**src/rtl/mem_arbiter_pkg.sv**
```systemverilog
// Shared encodings and defaults for the two-requester memory arbiter.
// Pure declarations; no timing of its own.
// No flow control here; consumers own the handshake.
package mem_arbiter_pkg;

    localparam int ARB_WIDTH_DEFAULT   = 32;
    localparam int ARB_TIMEOUT_DEFAULT = 16;

    typedef enum logic [1:0] {
        ARB_IDLE = 2'd0,
        ARB_BUSY = 2'd1,
        ARB_RESP = 2'd2
    } arb_state_e;

    typedef enum logic {
        OWN_IF = 1'b0,
        OWN_DM = 1'b1
    } owner_e;

endpackage

```
**src/rtl/mem_arbiter_watchdog.sv**
```systemverilog
// arb_watchdog: counts BUSY cycles and flags an expired memory access.
// expire is combinational in the TIMEOUT-th cycle after start.
// Stops counting once ready or expire is seen; start re-arms and clears.
module arb_watchdog
    import mem_arbiter_pkg::*;
#(
    parameter int TIMEOUT = ARB_TIMEOUT_DEFAULT
) (
    input  logic clk,
    input  logic rst,
    input  logic start,
    input  logic ready,
    output logic expire
);

    logic [7:0] cnt_q, cnt_d;
    logic       active_q, active_d;

    // Expire in the last allowed cycle only if the memory has not answered.
    assign expire = active_q & ~ready & (cnt_q == 8'(TIMEOUT - 1));

    // Clear on start, count while armed, disarm on completion or expiry.
    always_comb begin
        cnt_d    = cnt_q;
        active_d = active_q;
        if (start) begin
            cnt_d    = 8'd0;
            active_d = 1'b1;
        end else if (active_q) begin
            if (ready || expire) begin
                active_d = 1'b0;
            end else begin
                cnt_d = cnt_q + 8'd1;
            end
        end
    end

    // Counter and armed-flag registers.
    always_ff @(posedge clk or negedge rst) begin
        if (!rst) begin
            cnt_q    <= 8'd0;
            active_q <= 1'b0;
        end else begin
            cnt_q    <= cnt_d;
            active_q <= active_d;
        end
    end

endmodule

```
**src/rtl/mem_arbiter.sv**
```systemverilog
// Arbitrates fetch and data-stage requests onto one single-port memory (optional MEM_ARB_TIMEOUT_EN watchdog).
// Latency: 3 cycles minimum (IDLE sample, BUSY, RESP ack); one transaction in flight.
// Losers and in-flight owners see stall until their ack; mem_req is held until mem_ready.
module mem_arbiter
    import mem_arbiter_pkg::*;
#(
    parameter int WIDTH   = ARB_WIDTH_DEFAULT,
    parameter int TIMEOUT = ARB_TIMEOUT_DEFAULT
) (
    input  logic             clk,
    input  logic             rst,
    input  logic             if_req,
    input  logic [WIDTH-1:0] if_addr,
    output logic             if_ack,
    output logic [WIDTH-1:0] if_rdata,
    input  logic             dm_req,
    input  logic             dm_we,
    input  logic [WIDTH-1:0] dm_addr,
    input  logic [WIDTH-1:0] dm_wdata,
    output logic             dm_ack,
    output logic [WIDTH-1:0] dm_rdata,
    output logic             if_stall,
    output logic             dm_stall,
    output logic             mem_req,
    output logic             mem_we,
    output logic [WIDTH-1:0] mem_addr,
    output logic [WIDTH-1:0] mem_wdata,
    input  logic             mem_ready,
    input  logic [WIDTH-1:0] mem_rdata,
    output logic             err
);

    if (TIMEOUT < 2 || TIMEOUT > 255) begin : g_timeout_range
        $error("mem_arbiter: TIMEOUT must lie in 2..255");
    end

    arb_state_e       state_q, state_d;
    owner_e           owner_q, owner_d;
    owner_e           last_gnt_q, last_gnt_d;
    logic [WIDTH-1:0] addr_q, addr_d;
    logic [WIDTH-1:0] wdata_q, wdata_d;
    logic             we_q, we_d;
    logic [WIDTH-1:0] if_rdata_q, if_rdata_d;
    logic [WIDTH-1:0] dm_rdata_q, dm_rdata_d;
    logic             gnt_dm;
    logic             expire;
    logic             wd_start;

    assign wd_start = (state_q == ARB_IDLE) & (if_req | dm_req);

`ifdef MEM_ARB_TIMEOUT_EN
    logic err_q;

    arb_watchdog #(
        .TIMEOUT (TIMEOUT)
    ) u_watchdog (
        .clk    (clk),
        .rst    (rst),
        .start  (wd_start),
        .ready  (mem_ready & (state_q == ARB_BUSY)),
        .expire (expire)
    );

    // err is high for the single RESP cycle that follows an expiry.
    always_ff @(posedge clk or negedge rst) begin
        if (!rst) begin
            err_q <= 1'b0;
        end else begin
            err_q <= expire;
        end
    end

    assign err = err_q;
`else
    assign expire = 1'b0;
    assign err    = 1'b0;
`endif

    // Arbitration, latching and response sequencing.
    always_comb begin
        state_d    = state_q;
        owner_d    = owner_q;
        last_gnt_d = last_gnt_q;
        addr_d     = addr_q;
        wdata_d    = wdata_q;
        we_d       = we_q;
        if_rdata_d = if_rdata_q;
        dm_rdata_d = dm_rdata_q;
        // dm wins when alone, or on contention if fetch had the last grant.
        gnt_dm     = dm_req & (~if_req | (last_gnt_q == OWN_IF));
        case (state_q)
            ARB_IDLE: begin
                if (if_req || dm_req) begin
                    state_d = ARB_BUSY;
                    if (gnt_dm) begin
                        owner_d = OWN_DM;
                        addr_d  = dm_addr;
                        wdata_d = dm_wdata;
                        we_d    = dm_we;
                    end else begin
                        owner_d = OWN_IF;
                        addr_d  = if_addr;
                        wdata_d = '0;
                        we_d    = 1'b0;
                    end
                end
            end
            ARB_BUSY: begin
                if (mem_ready) begin
                    state_d = ARB_RESP;
                    // Writes complete without disturbing the data-stage read value.
                    if (owner_q == OWN_IF) begin
                        if_rdata_d = mem_rdata;
                    end else if (!we_q) begin
                        dm_rdata_d = mem_rdata;
                    end
                end else if (expire) begin
                    state_d = ARB_RESP;
                    if (owner_q == OWN_IF) begin
                        if_rdata_d = '0;
                    end else if (!we_q) begin
                        dm_rdata_d = '0;
                    end
                end
            end
            ARB_RESP: begin
                last_gnt_d = owner_q;
                state_d    = ARB_IDLE;
            end
            default: begin
                state_d = ARB_IDLE;
            end
        endcase
    end

    // State and datapath registers; reset abandons any transaction.
    always_ff @(posedge clk or negedge rst) begin
        if (!rst) begin
            state_q    <= ARB_IDLE;
            owner_q    <= OWN_IF;
            last_gnt_q <= OWN_IF;
            addr_q     <= '0;
            wdata_q    <= '0;
            we_q       <= 1'b0;
            if_rdata_q <= '0;
            dm_rdata_q <= '0;
        end else begin
            state_q    <= state_d;
            owner_q    <= owner_d;
            last_gnt_q <= last_gnt_d;
            addr_q     <= addr_d;
            wdata_q    <= wdata_d;
            we_q       <= we_d;
            if_rdata_q <= if_rdata_d;
            dm_rdata_q <= dm_rdata_d;
        end
    end

    assign mem_req   = (state_q == ARB_BUSY);
    assign mem_we    = (state_q == ARB_BUSY) & we_q;
    assign mem_addr  = addr_q;
    assign mem_wdata = wdata_q;
    assign if_ack    = (state_q == ARB_RESP) & (owner_q == OWN_IF);
    assign dm_ack    = (state_q == ARB_RESP) & (owner_q == OWN_DM);
    assign if_rdata  = if_rdata_q;
    assign dm_rdata  = dm_rdata_q;
    assign if_stall  = if_req & ~if_ack;
    assign dm_stall  = dm_req & ~dm_ack;

endmodule

```
**config.mk**
```make
export PLATFORM = asap7
export DESIGN_NAME = mem_arbiter
export DESIGN_NICKNAME = d
export VERILOG_FILES = /design/src/rtl/mem_arbiter_pkg.sv /design/src/rtl/mem_arbiter_watchdog.sv /design/src/rtl/mem_arbiter.sv
export SDC_FILE = /design/constraint.sdc
export NUM_CORES = 1
export LEC_CHECK = 0
export ABC_AREA = 1
export BUFFER_PORTS_ARGS = -buffer_cell BUFx2_ASAP7_75t_R
export CAP_MARGIN = 25
export CORE_MARGIN = 3
export CORE_UTILIZATION = 58
export CORNER = TC
export CTS_BUF_LIST = BUFx4_ASAP7_75t_R BUFx8_ASAP7_75t_R
export DETAILED_ROUTE_END_ITERATION = 12
export PLACE_DENSITY = 0.89
export SETUP_SLACK_MARGIN = 30.0
export SLEW_MARGIN = 25
export SYNTH_ARGS = -nofsm -noshare
export SYNTH_HDL_FRONTEND = slang
export SYNTH_SLANG_ARGS = --single-unit
export TNS_END_PERCENT = 50
```
**constraint.sdc**
```tcl
# times in ps, capacitances in fF
create_clock -name clk -period 475 [get_ports clk]
set_input_delay 47.5 -clock clk [delete_from_list [all_inputs] [get_ports clk]]
set_output_delay 47.5 -clock clk [all_outputs]
set_load 3 [all_outputs]
```
-- After elaboration in Yosys (flattened, before gate mapping)
Cells that the tools add are included.
- equality and inequality tests: 4
- muxes and demuxes: 12
- bitwise logic cells: 13
- reduce and logical (&&, ||, !) cells: 6
- operator list (cell ; number):
    $mux 32 ; 7
    $and 1x1->1 ; 6
    $not 1->1 ; 6
    $mux 2 ; 2
    $ne 2x1->1 const B ; 2
    $pmux 2 s2 ; 1
    $reduce_and 2->1 ; 2
    $reduce_and 4->1 ; 1
    $reduce_and 3->1 ; 1
    $eq 2x1->1 const B ; 1
    $eq 2x2->1 const B ; 1
    $logic_not 2->1 ; 1
    $mux 1 ; 2
    $logic_or 1x1->1 ; 1
    $or 1x1->1 ; 1
- register bits after elaboration: 133
- bits of input ports: 134
- output and inout bits: 135
- logic and storage cells: 43

-- Logic depth before layout (Yosys ltp)
Gate-level depths: netlist of run 1.
- word-level depth: 4
- depth in mapped cells: 7
- depth with buffers taken out: 5

-- Worst setup path after synthesis of run 1
Ideal clock, no wire load.
- path kind: register -> register
- start: reg state_q[0]
- end: reg if_rdata_q[10] (netlist: if_rdata[10])
- library setup time: 23.0 ps
- data arrival time: 215.2 ps
- setup slack: 236.8 ps
- cell stages (with the launch flop): 8
- period minus slack after synthesis: 238.2 ps
- path through: DFFASRHQNx1 -> INVx2 -> NAND2x1 -> NOR2x1 -> BUFx3 -> BUFx3 -> AOI21x1 -> NOR2x1
- word-level cells in the longest chain between the ends: 2
- RTL lines (element ; RTL line ; RTL):
    start: declaration ; mem_arbiter.sv:37 ; arb_state_e state_q, state_d;
    start signal: assignment ; mem_arbiter.sv:148 ; state_q <= state_d;
    $eq 2x1->1 ; mem_arbiter.sv:91 ; case (state_q)
    $reduce_and 3->1 (no source line) ; -- ;
    end signal: assignment ; mem_arbiter.sv:154 ; if_rdata_q <= if_rdata_d;
    end: declaration ; mem_arbiter.sv:43 ; logic [WIDTH-1:0] if_rdata_q, if_rdata_d;
Every way passes these cells.
A chain may end at the register's enable or synchronous reset.

-- Worst setup path in the final report of run 1
- start: reg owner_q
- end: out dm_stall
- word-level cells in the longest chain between the ends: 3
- RTL lines (element ; RTL line ; RTL):
    start: declaration ; mem_arbiter.sv:38 ; owner_e owner_q, owner_d;
    start signal: assignment ; mem_arbiter.sv:149 ; owner_q <= owner_d;
    $and 1x1->1 ; mem_arbiter.sv:164 ; assign dm_ack = (state_q == ARB_RESP) & (owner_q == OWN_DM);
    $not 1->1 ; mem_arbiter.sv:168 ; assign dm_stall = dm_req & ~dm_ack;
    $and 1x1->1 ; mem_arbiter.sv:168 ;
    end: declaration ; mem_arbiter.sv:23 ; output logic dm_stall,
Every way passes these cells.

==> results.md, run 1 <==
* Status: complete, but fails checks
* Failing checks: negative hold slack
* Ratio of cells with drive above 1 in the final layout at approximately 36%
* R2R Setup Slk at about 150 ps
* Maxcap violations at 0
* Min Clock Period, post-route at approximately 370 ps
* WP depth at 4
* Reg-to-Reg Start: state_q[0]$_DFFE_PN0P_
* Arrival time at the worst endpoint at roughly 330 ps
* Crit-path slowest cell: BUFx3
* Post-CTS Setup Repair Bufs at 0
* Maximum vdd drop at 6.16 mV
* CTS sink cnt at between 100 and 150
* Die width at just under 20 microns
* Crit path cell chain: BUFx3, NOR2x1, NOR2x1, BUFx2
* Die area at roughly 400 sq um
* H-tree levels at 4
* RSZ-0062 raised after global routing: no
* Switching share of power at a little under half
* Cells after Synth at between 700 and 800
* Post-synth top area cell: DFFASRHQNx1
* CTS tree: built
* Critical Path Source Type: flop
* Slowest stage delay, CP at between 80 and 90 ps
* DRT Pass-1 Iters at 4
* Sequential cell area fraction in the yosys report at between 40% and 50%
* FP Rows at around 50
* Effective utilization at floorplan at between 60 and 70%
* R2R depth at 6
* Top-area cell type share of the netlist area at between 40 and 50%
* Sequential Area at between 50 and 60 sq um
* Critical path endpoint category: primary output
* Drt drc at 0
* Top cells by area, synth: DFFASRHQNx1, OAI21x1, NOR3x1, NOR2x1, AOI21x1
* HPWL Detailed at between 2 and 2.5 mm
* Final ANT Viol Nets at 0
* Vias in the first global route at ~8500
* Total of warnings raised by yosys at 1
* Slew Limit Fails at 0
* Fmax at 2680 MHz
* Sequential power share at 29.2%
* I/O pin cnt at between 200 and 300
* FFs w/ async S/R, synth at 100%
* Grt total ovfl at 0
* R2r endpoint: if_rdata[3]$_DFFE_PN0P_
* Most frequent cell after synthesis: INVx1
* Crit Path Category: flop to primary output
* Nets at around 1400
* Synth cell count leaders: INVx1, OAI21x1, DFFASRHQNx1, NOR2x1, AOI21x1
* DP Area at approximately 130 sq um
* Starting DRC count in detailed routing at a little under 200
* First-pass GRT wire length at 4.87 mm
* Reg clk slew, reported paths at approximately 18 ps
* Combinational power share at roughly 58%
* Largest net degree at the start of global routing at 66
* Synth Register Bits at 133
* Total GRT Usage at between 10% and 20%
* # setup viols final at 0
* Mapped Area at ~110 sq um
* Cell mode on critical path: NOR2x1
* Critical path required time at around 430 ps
* Worst Path Max Fanout at 34
* Pint at approximately 1100 uW
* Port bufs at ~270
* Syn_area_per_cell at roughly 0.14 sq um
* Filler instances at a little over 700
* Area occupied by multi-input gates at between 40 and 50 sq um
* Switch Pwr at just over 1000 uW
* Number of unique standard cell types used by synthesis at 17
* CTS Root Cell: BUFx4
* Die Height at 19.7 microns
* Final worst path period share at between 70% and 80%
* Fin. Hold Viols at 4
* Diode count at 0
* Gpl congestion at roughly 0.56
* Skew-Pair Late Insertion Delay at around 77 ps
* Worst Hold Class: input pin to asynchronous set/reset pin
* Fin util at around 83%
* Vias at between 9000 and 10000
* Final Instance Area at between 100 and 150 sq um
* Largest delay contributor family on the critical path: buffers and inverters
* Worst Skew at ~4.7 ps
* DR vias/cell at about 6.5
* Setup TNS at 0 ps
* WHS at -3.02 ps
* Core Region at 181 sq um
* Top_reg_cell synth: DFFASRHQNx1
* Area growth from synthesis to layout at 37.1%
* Clock Path Buffers at 2
* CP bufs+invs at 2
* Clk pwr share at 13.2%
* Worst-Margin Slew at approximately 220 ps
* Num CTS Buffers at 17
* Wire per inst at between 2 and 2.5 microns
* Leak at 0.0941 uW
* Power Density at 14500 nW/um^2
* Slew headroom at between 30% and 40%
* Total Routed Length at between 3 and 4 mm
==> worst max-delay path by stage <==
stage	startpoint	to	slack (ps)
global route	owner_q$_DFFE_PN0P_	dm_stall	85
CTS	owner_q$_DFFE_PN0P_	dm_stall	98
global placement	state_q[0]$_DFFE_PN0P_	dm_rdata[8]$_DFFE_PN0P_	164
floorplan	state_q[0]$_DFFE_PN0P_	if_rdata[10]$_DFFE_PN0P_	237
finish	owner_q$_DFFE_PN0P_	dm_stall	102
detailed placement	state_q[0]$_DFFE_PN0P_	if_rdata[7]$_DFFE_PN0P_	156
==> metal layers <==
metal	vias to the layer above	GRT usage [%]	wire (microns)
M7	-	0	0
M6	0	0	0
M5	0	5.91	311
M4	174	6.65	570
M3	817	19.5	1620
M2	4773	17.7	867
M1	3272	-	-
==> cell usage in the layout (no fill, tap or decap) <==
master,netlist,routed
NAND2x1,1,1
BUFx3,17,10
INVx2,3,5
CKINVDCx5p33,0,2
BUFx6f,0,5
AO21x1,2,2
NOR2x1,103,103
INVx4,0,3
INVx1,168,167
NOR2x2,2,2
BUFx8,0,18
OR2x2,1,1
BUFx4,0,1
INVx3,0,3
BUFx2,37,406
AOI21x1,65,65
NAND2x2,2,2
DFFASRHQNx1,133,133
OAI21x1,163,163
TIELOx1,1,1
NAND3x2,1,1
INVx6,0,1
TIEHIx1,1,133
NOR3x1,64,64
INVx5,0,3
==> logic make-up after synthesis <==
group                  Yosys count  synth area share (%)
AO/OA/AOI/OAI                  230                  24.5
buffers and inverters          225                  10.7
AND/OR/NAND/NOR                174                  18.6
flip-flops                     133                  46.1
other                            2                0.0800
==> sequential cells by signal (all words and copies together), names as in the netlist <==
name        flops
dm_rdata       32
if_rdata       32
mem_addr       32
we_q            1
state_q         2
owner_q         1
last_gnt_q      1
mem_wdata      32
==> power groups by stage <==
| stage | sequential (uW) | combinational (uW) | clock, uW |
|---|---|---|---|
| finish | 634 | 1250 | 287 |
| global route | 641 | 1310 | 299 |
| CTS | 632 | 1250 | 288 |
| detailed placement | 641 | 1180 | 0 |
| global placement | 637 | 1170 | 0 |
| floorplan | 631 | 882 | 0 |
==> metrics by stage <==
step | hold WS (ps) | instances | total power [uW] | worst slack, ps
after floorplan | 26.3 | 896 | 1510 | 237
after global placement | 64.8 | 1221 | 1800 | 164
after detailed placement | 65.4 | 1221 | 1820 | 156
after CTS | 0.666 | 1382 | 2170 | 98.3
after global routing | 0.130 | 1393 | 2250 | 85.0
final | -3.02 | 1393 | 2170 | 102
==> worst register-to-register path, delay by kind of cell, from the launching register on <==
family | cells | stage delay, ps
buf+inv | 2 | 83
compound gates | 1 | 30
flops | 1 | 73
simple gates | 3 | 118
==> repair_timing <==
action	in CTS	in global routing
hold endpoints to repair	129	11
resized for setup	0	0
hold buffers	129	11
==> final cells by class <==
cell class	instances	share of cell area [%]
sequential	133	33.7
multi-input combinational	404	31.4
timing repair buffer	421	20.8
inverter	171	5.03
tie	134	3.91
clock buffer	19	2.17
tap	98	1.91
clock inverter	13	1.07
(Power assumes the default switching activity.)
==> run 2, diff against run 1 <==
--- a/config.mk
+++ b/config.mk
@@ -9,11 +9,11 @@
 export BUFFER_PORTS_ARGS = -buffer_cell BUFx2_ASAP7_75t_R
 export CAP_MARGIN = 25
 export CORE_MARGIN = 3
-export CORE_UTILIZATION = 58
+export CORE_UTILIZATION = 49
 export CORNER = TC
 export CTS_BUF_LIST = BUFx4_ASAP7_75t_R BUFx8_ASAP7_75t_R
 export DETAILED_ROUTE_END_ITERATION = 12
-export PLACE_DENSITY = 0.89
+export PLACE_DENSITY = 0.8
 export SETUP_SLACK_MARGIN = 30.0
 export SLEW_MARGIN = 25
 export SYNTH_ARGS = -nofsm -noshare
==> constraint.sdc (replaced) <==
# times in ps, capacitances in fF
create_clock -name clk -period 330 [get_ports clk]
set_input_delay 33 -clock clk [delete_from_list [all_inputs] [get_ports clk]]
set_output_delay 33 -clock clk [all_outputs]
set_load 3 [all_outputs]
==> run 2 against run 1 <==
  * Clock-buffer cell count fell by 1
  * Sequential power increased by 43%
  * Critical endpoint unchanged
  * Global-route usage down 0.56 points
  * Register-to-register slack got worse by 98 ps
  * Combinational power grew 50%
  * Cell count up 11%
  * The flow now finishes without violations
  * Clock power rose by 41%
  * Via count rose by 6.0%
  * Worst hold slack better by 7.2 ps
  * Non-clock buffer count rose by 138
  * Cell area up 7.2%
  * Sequential cell count unchanged
==> results.md, run 2 (synthesis gave the netlist of run 1 again) <==
* H-tree levels at 4 (unchanged)
* Slowest stage delay, CP at 63 ps (-18 ps)
* Worst Path Max Fanout at 3 (-91%)
* CTS sink cnt at 133 (unchanged)
* Slew headroom at 37.2% (+4.5 points)
* Setup TNS at 0 ps (unchanged)
* M3 usage at 19.1% (-0.40 points)
* Cell mode on critical path: NOR2x1
* I/O pin cnt at 269 (unchanged)
* Total GRT Usage at 9.51% (-0.56 points)
* CTS tree: built
* Critical Path Source Type: flop
* Leak at 0.105 uW (+12%)
* Reg clk slew, reported paths at 18 ps (about the same)
* Vias in the first global route at 9188 (+7.7%)
* Grt total ovfl at 0 (unchanged)
* Maxcap violations at 0 (unchanged)
* Critical path required time at 297 ps (-131 ps)
* Routing usage on M2 at 17.1% (-0.60 points)
* Wire per inst at 2.32 microns (-4.0%)
* Slew Limit Fails at 0 (unchanged)
* Crit-path slowest cell: DFFASRHQNx1
* Core Region at 217 sq um (+20%)
* Commonest non-fill, non-tap cell in the layout: BUFx2
* HPWL Detailed at 2.42 mm (about the same)
* DR vias/cell at 6.22 (-4.2%)
* Arrival time at the worst endpoint at 255 ps (-70 ps)
* Drt drc at 0 (unchanged)
* FP Rows at 54 (+10%)
* Min Clock Period, post-route at ~290 ps
* CP bufs+invs at 2 (unchanged)
* Total Routed Length at 3.58 mm (+6.2%)
* GRT busiest layer: M3
* Ratio of cells with drive above 1 in the final layout at 41.9% (+6.2 points)
* RSZ-0062 raised after global routing: yes
* Worst-Margin Slew at 201 ps (-14.4 ps)
* Port bufs at 267 (unchanged)
* DRT Pass-1 Iters at 5 (+1)
* Grt M4 use at 5.49% (-1.2 points)
* Die Height at 20.9 microns (+6.1%)
* Largest delay contributor family on the critical path: simple AND/OR/NAND/NOR gates
* Final Instance Area at 161 sq um (+7.2%)
* Filler instances at 981 (+37%)
* Worst Hold Class: input pin to flop
* First-pass GRT wire length at 5.16 mm (+5.9%)
* # setup viols final at 0 (unchanged)
* Critical path endpoint category: primary output
* Clock Path Buffers at 2 (unchanged)
* Largest net degree at the start of global routing at 66 (unchanged)
* Fin util at 73.9% (-9.0 points)
* Place WS at 70.3 ps (-85.8 ps)
* Final ANT Viol Nets at 0 (unchanged)
* Effective utilization at floorplan at 50.3% (-10 points)
* Fmax at between 3000 and 4000 MHz
* Die area at 438 sq um (+13%)
* Vias at 9579 (+6.0%)
* Num CTS Buffers at 17 (unchanged)
* Crit Path Category: flop to primary output
* DP Area at 136 sq um (+1.1%)
* Worst Skew at 4.17 ps (-0.574 ps)
* Area growth from synthesis to layout at 47.0%
* CTS Root Cell: BUFx4
* Status: complete, no violations
* Most frequent cells in the layout: BUFx2, INVx1, OAI21x1
* Final worst path period share at 87.3%
* Nets at 1554 (+9.7%)
* Gpl congestion at 0.566 (+0.59%)
* Power Density at 19800 nW/um^2 (+37%)
* Die width at 20.9 microns (+6.1%)
* Fin. Hold Viols at 0 (-4)
* Diode count at 0 (unchanged)
* Setup WS post-layout at 41.8 ps (-60.3 ps)
* Crit path cell chain: INVx2, OR2x2, NOR2x1, NOR2x1, BUFx2
* Starting DRC count in detailed routing at 150 (-23%)
* Skew-Pair Late Insertion Delay at 78 ps (about the same)
* Maximum vdd drop at 6.06 mV (-1.6%)
run 2: report_power, final:
| group | leakage [uW] | internal, uW | switching, uW | total [uW] |
|---|---|---|---|---|
| clock network | 0.00556 | 195 | 209 | 404 |
| registers | 0.0234 | 832 | 74.9 | 907 |
| logic | 0.0762 | 649 | 1220 | 1870 |
run 2: stage by stage:
stage | hold slack, ps | power (uW) | instances
after CTS | -8.93 | 3160 | 1530
after detailed placement | 55.2 | 2630 | 1239
after global placement | 55.0 | 2620 | 1239
final | 4.14 | 3180 | 1541
after floorplan | 11.8 | 2180 | 896
after global routing | 0.139 | 3300 | 1541
run 2: what timing repair did:
item | 4_1_cts | 5_1_grt
hold buffers | 256 | 8
pin swaps | 0 | 0
setup endpoints to repair | 4 | 3
setup buffers | 3 | 3
hold endpoints to repair | 180 | 8
gates resized for setup | 4 | 2
run 2: path summary, 6_finish.rpt:
kind / startpoint / end / slack, ps / cells past startpoint
worst max-delay path: state_q[0]$_DFFE_PN0P_ / dm_stall / 42 / 5
worst min register to register: mem_wdata[6]$_DFFE_PN0P_ / mem_wdata[6]$_DFFE_PN0P_ / 64 / 3
worst max register to register: owner_q$_DFFE_PN0P_ / dm_rdata[9]$_DFFE_PN0P_ / 51 / 5
worst min-delay path: dm_wdata[15] / mem_wdata[15]$_DFFE_PN0P_ / 4 / 5
max in group asynchronous: rst / dm_rdata[16]$_DFFE_PN0P_ / 218 / 5
min in group asynchronous: rst / owner_q$_DFFE_PN0P_ / 13 / 4
run 2: tightest hold or removal path, cell delays in order:
cell	delay, ps
BUFx2	15
BUFx2	17
BUFx2	17
INVx1	8
OAI21x1	8
run 2: area by class of cell:
| cell class | count | area [sq um] | area share, % |
|---|---|---|---|
| clock inverter | 14 | 1.47 | 0.917 |
| clock buffer | 18 | 3.00 | 1.87 |
| timing repair buffer | 559 | 42.1 | 26.2 |
| tap | 108 | 3.15 | 1.96 |
| tie | 134 | 5.86 | 3.65 |
| multi-input combinational | 404 | 47.1 | 29.3 |
| sequential | 133 | 50.4 | 31.4 |
| inverter | 171 | 7.57 | 4.71 |
run 2: metal layers:
metal,wire length (microns),vias to the layer above,share of wire (%)
M1,-,3548,-
M2,984,5050,28
M3,1740,782,49
M4,548,199,15
M5,304,0,8.5
M6,0,0,0
M7,0,-,0
==> run 3, diff against run 2 <==
--- a/config.mk
+++ b/config.mk
@@ -8,12 +8,16 @@
 export ABC_AREA = 1
 export BUFFER_PORTS_ARGS = -buffer_cell BUFx2_ASAP7_75t_R
 export CAP_MARGIN = 25
+export CELL_PAD_IN_SITES_DETAIL_PLACEMENT = 0
+export CELL_PAD_IN_SITES_GLOBAL_PLACEMENT = 1
 export CORE_MARGIN = 3
-export CORE_UTILIZATION = 49
+export CORE_UTILIZATION = 38
 export CORNER = TC
 export CTS_BUF_LIST = BUFx4_ASAP7_75t_R BUFx8_ASAP7_75t_R
+export CTS_CLUSTER_SIZE = 28
 export DETAILED_ROUTE_END_ITERATION = 12
 export PLACE_DENSITY = 0.8
+export RECOVER_POWER = 50
 export SETUP_SLACK_MARGIN = 30.0
 export SLEW_MARGIN = 25
 export SYNTH_ARGS = -nofsm -noshare
==> run 3 against run 2 <==
  * Die area increased by 20%
  * Clock power is essentially flat
  * Sequential share of layout area shrank 0.077 points
  * Register-to-register slack got worse by 32 ps
  * Total power shrank 0.68%
  * Global-route usage fell by 1.6 points
  * Via count decreased by 3.4%
  * Critical path type is now flop to flop
  * Largest cell class unchanged
  * Largest power group unchanged
  * Highest routed layer unchanged
==> results.md, run 3 (synthesis gave the netlist of run 1 again) <==
* Status: complete, no violations
* CTS tree: built
* Clock Path Buffers at 2 (unchanged)
* Vias in the first global route at 8887 (-3.3%)
* Skew-Pair Late Insertion Delay at 78 ps (about the same)
* Filler instances at 1454 (+48%)
* Reg clk slew, reported paths at 19 ps (+2 ps)
* First-pass GRT wire length at 5.21 mm (+0.97%)
* Starting DRC count in detailed routing at 183 (+22%)
* Area growth from synthesis to layout at 47.3%
* Nets at 1557 (+0.19%)
* Critical Path Source Type: flop
* Wire per inst at 2.25 microns (-3.0%)
* Setup TNS at 0 ps (unchanged)
* Core Region at 278 sq um (+28%)
* Die width at 23.0 microns (+9.7%)
* FP Rows at 61 (+13%)
* Effective utilization at floorplan at 39.3% (-11 points)
* Final worst path period share at 94.3% (+6.9 points)
* CTS sink cnt at 133 (unchanged)
* Commonest non-fill, non-tap cell in the layout: BUFx2
* DR vias/cell at 5.94 (-4.4%)
* Diode count at 0 (unchanged)
* Drt drc at 0 (unchanged)
* Total Routed Length at 3.51 mm (-2.0%)
* Fin. Hold Viols at 0 (unchanged)
* # setup viols final at 0 (unchanged)
* Grt total ovfl at 0 (unchanged)
* Critical path endpoint category: flop
* Final ANT Viol Nets at 0 (unchanged)
* Arrival time at the worst endpoint at 371 ps (+116 ps)
* Fmax at 3210 MHz (-7.4%)
* Fin util at 57.8% (-16 points)
* Crit Path Category: flop to flop
* CTS Root Cell: BUFx4
* Worst Path Max Fanout at 57 (+54)
* Critical path required time at 390 ps (+93 ps)
* Ratio of cells with drive above 1 in the final layout at 42.0% (+0.081 points)
* Placed Cells at 1256 (+1.4%)
* Vias at 9249 (-3.4%)
* Leak at 0.105 uW (about the same)
* I/O pin cnt at 269 (unchanged)
* Port bufs at 267 (unchanged)
* WL M4 at 462 microns (-16%)
* HPWL Detailed at 2.54 mm (+5.0%)
* Num CTS Buffers at 17 (unchanged)
* H-tree levels at 4 (unchanged)
* Most frequent cells in the layout: BUFx2, INVx1, OAI21x1
* Die Height at 23.0 microns (+9.7%)
* Total GRT Usage at 7.95% (-1.6 points)
* Slew headroom at 32.7% (-4.5 points)
* Slew Limit Fails at 0 (unchanged)
* Die area at 527 sq um (+20%)
* Gpl congestion at 0.554 (-2.1%)
* DRT Pass-1 Iters at 4 (-1)
* Sequential Area at 50.4 sq um (unchanged)
* Worst Hold Class: input pin to flop
* DR top layer: M5
* Power Density at 19600 nW/um^2 (-0.92%)
* Maximum vdd drop at 5.63 mV (-7.0%)
* Worst Skew at 4.48 ps (+0.313 ps)
* M3 routed WL at 1.62 mm (-6.9%)
* Area occupied by multi-input gates at 47.1 sq um (unchanged)
* RSZ-0062 raised after global routing: no
* Min Clock Period, post-route at 311 ps (+22.9 ps)
* Non-Filler Instances at 1557 (+1.0%)
* Worst-Margin Slew at 215 ps (+14.5 ps)
* Largest net degree at the start of global routing at 66 (unchanged)
* M2 wire length at 1.10 mm (+12%)
* Maxcap violations at 0 (unchanged)
-- run 3: cell count changes in the layout (fill, tap and decap cells not counted) --
cell    delta
BUFx6f     +7
BUFx2      +7
INVx5      -2
INVx6      +2
INVx4      -3
BUFx4      -1
BUFx3      -7
BUFx10     -4
INVx3      +3
-- run 3: path summary, 6_finish.rpt --
check | startpoint | to | slack [ps] | depth (start not counted)
max | state_q[1]$_DFFE_PN0P_ | mem_addr[30]$_DFFE_PN0P_ | 19 | 7
min in group asynchronous | rst | dm_rdata[0]$_DFFE_PN0P_ | 28 | 5
max reg2reg | state_q[1]$_DFFE_PN0P_ | mem_addr[30]$_DFFE_PN0P_ | 19 | 7
max in group asynchronous | rst | mem_addr[22]$_DFFE_PN0P_ | 208 | 5
min reg2reg | mem_wdata[10]$_DFFE_PN0P_ | mem_wdata[10]$_DFFE_PN0P_ | 64 | 3
min | dm_wdata[19] | mem_wdata[19]$_DFFE_PN0P_ | 4 | 5
-- run 3: where the power goes --
group,switching [uW],internal [uW],leakage [uW]
Sequential,72.1,832,0.0234
Clock,214,190,0.00546
Combinational,1200,648,0.0764
Total,1490,1670,0.105
-- run 3: layout make-up --
cell class	instances	area share, %
flip-flops and latches	133	31.3
multi-input cells	404	29.2
repair buffers	562	26.2
inverters	171	4.68
tie cells	134	3.64
well taps	122	2.21
clock buffers	17	1.80
clock inverters	14	0.924
-- run 3: per-layer routing --
| layer | up-vias | track usage (%) |
|---|---|---|
| M1 | 3553 | - |
| M2 | 4959 | 14.7 |
| M3 | 567 | 15.4 |
| M4 | 170 | 4.62 |
| M5 | 0 | 4.55 |
| M6 | 0 | 0 |
| M7 | - | 0 |
-- run 3: through the flow --
step	power, uW	area [sq um]	hold slack (ps)	worst slack, ps
4_1_cts	3180	161	-9.24	35.3
6_report	3160	161	4.16	18.9
5_1_grt	3290	161	-0.883	28.8
3_3_place_gp	2650	137	55.1	60.1
3_5_place_dp	2660	137	55.2	53.9
2_1_floorplan	2180	115	11.8	91.8
-- run 3: worst max-delay path, stage by stage (launching register included) --
cell and delay (ps):
DFFASRHQNx1 63, BUFx3 24, BUFx3 22, NAND2x2 19, BUFx10 36, OAI21x1 28
OAI21x1 13, BUFx2 20
-- run 3: what timing repair did --
item	CTS	global route
hold buffers	259	7
endpoints found under the setup margin	2	1
resized for setup	0	1
hold endpoints to repair	177	7
pin swaps	0	0
gates cloned	0	0
setup buffers	3	1
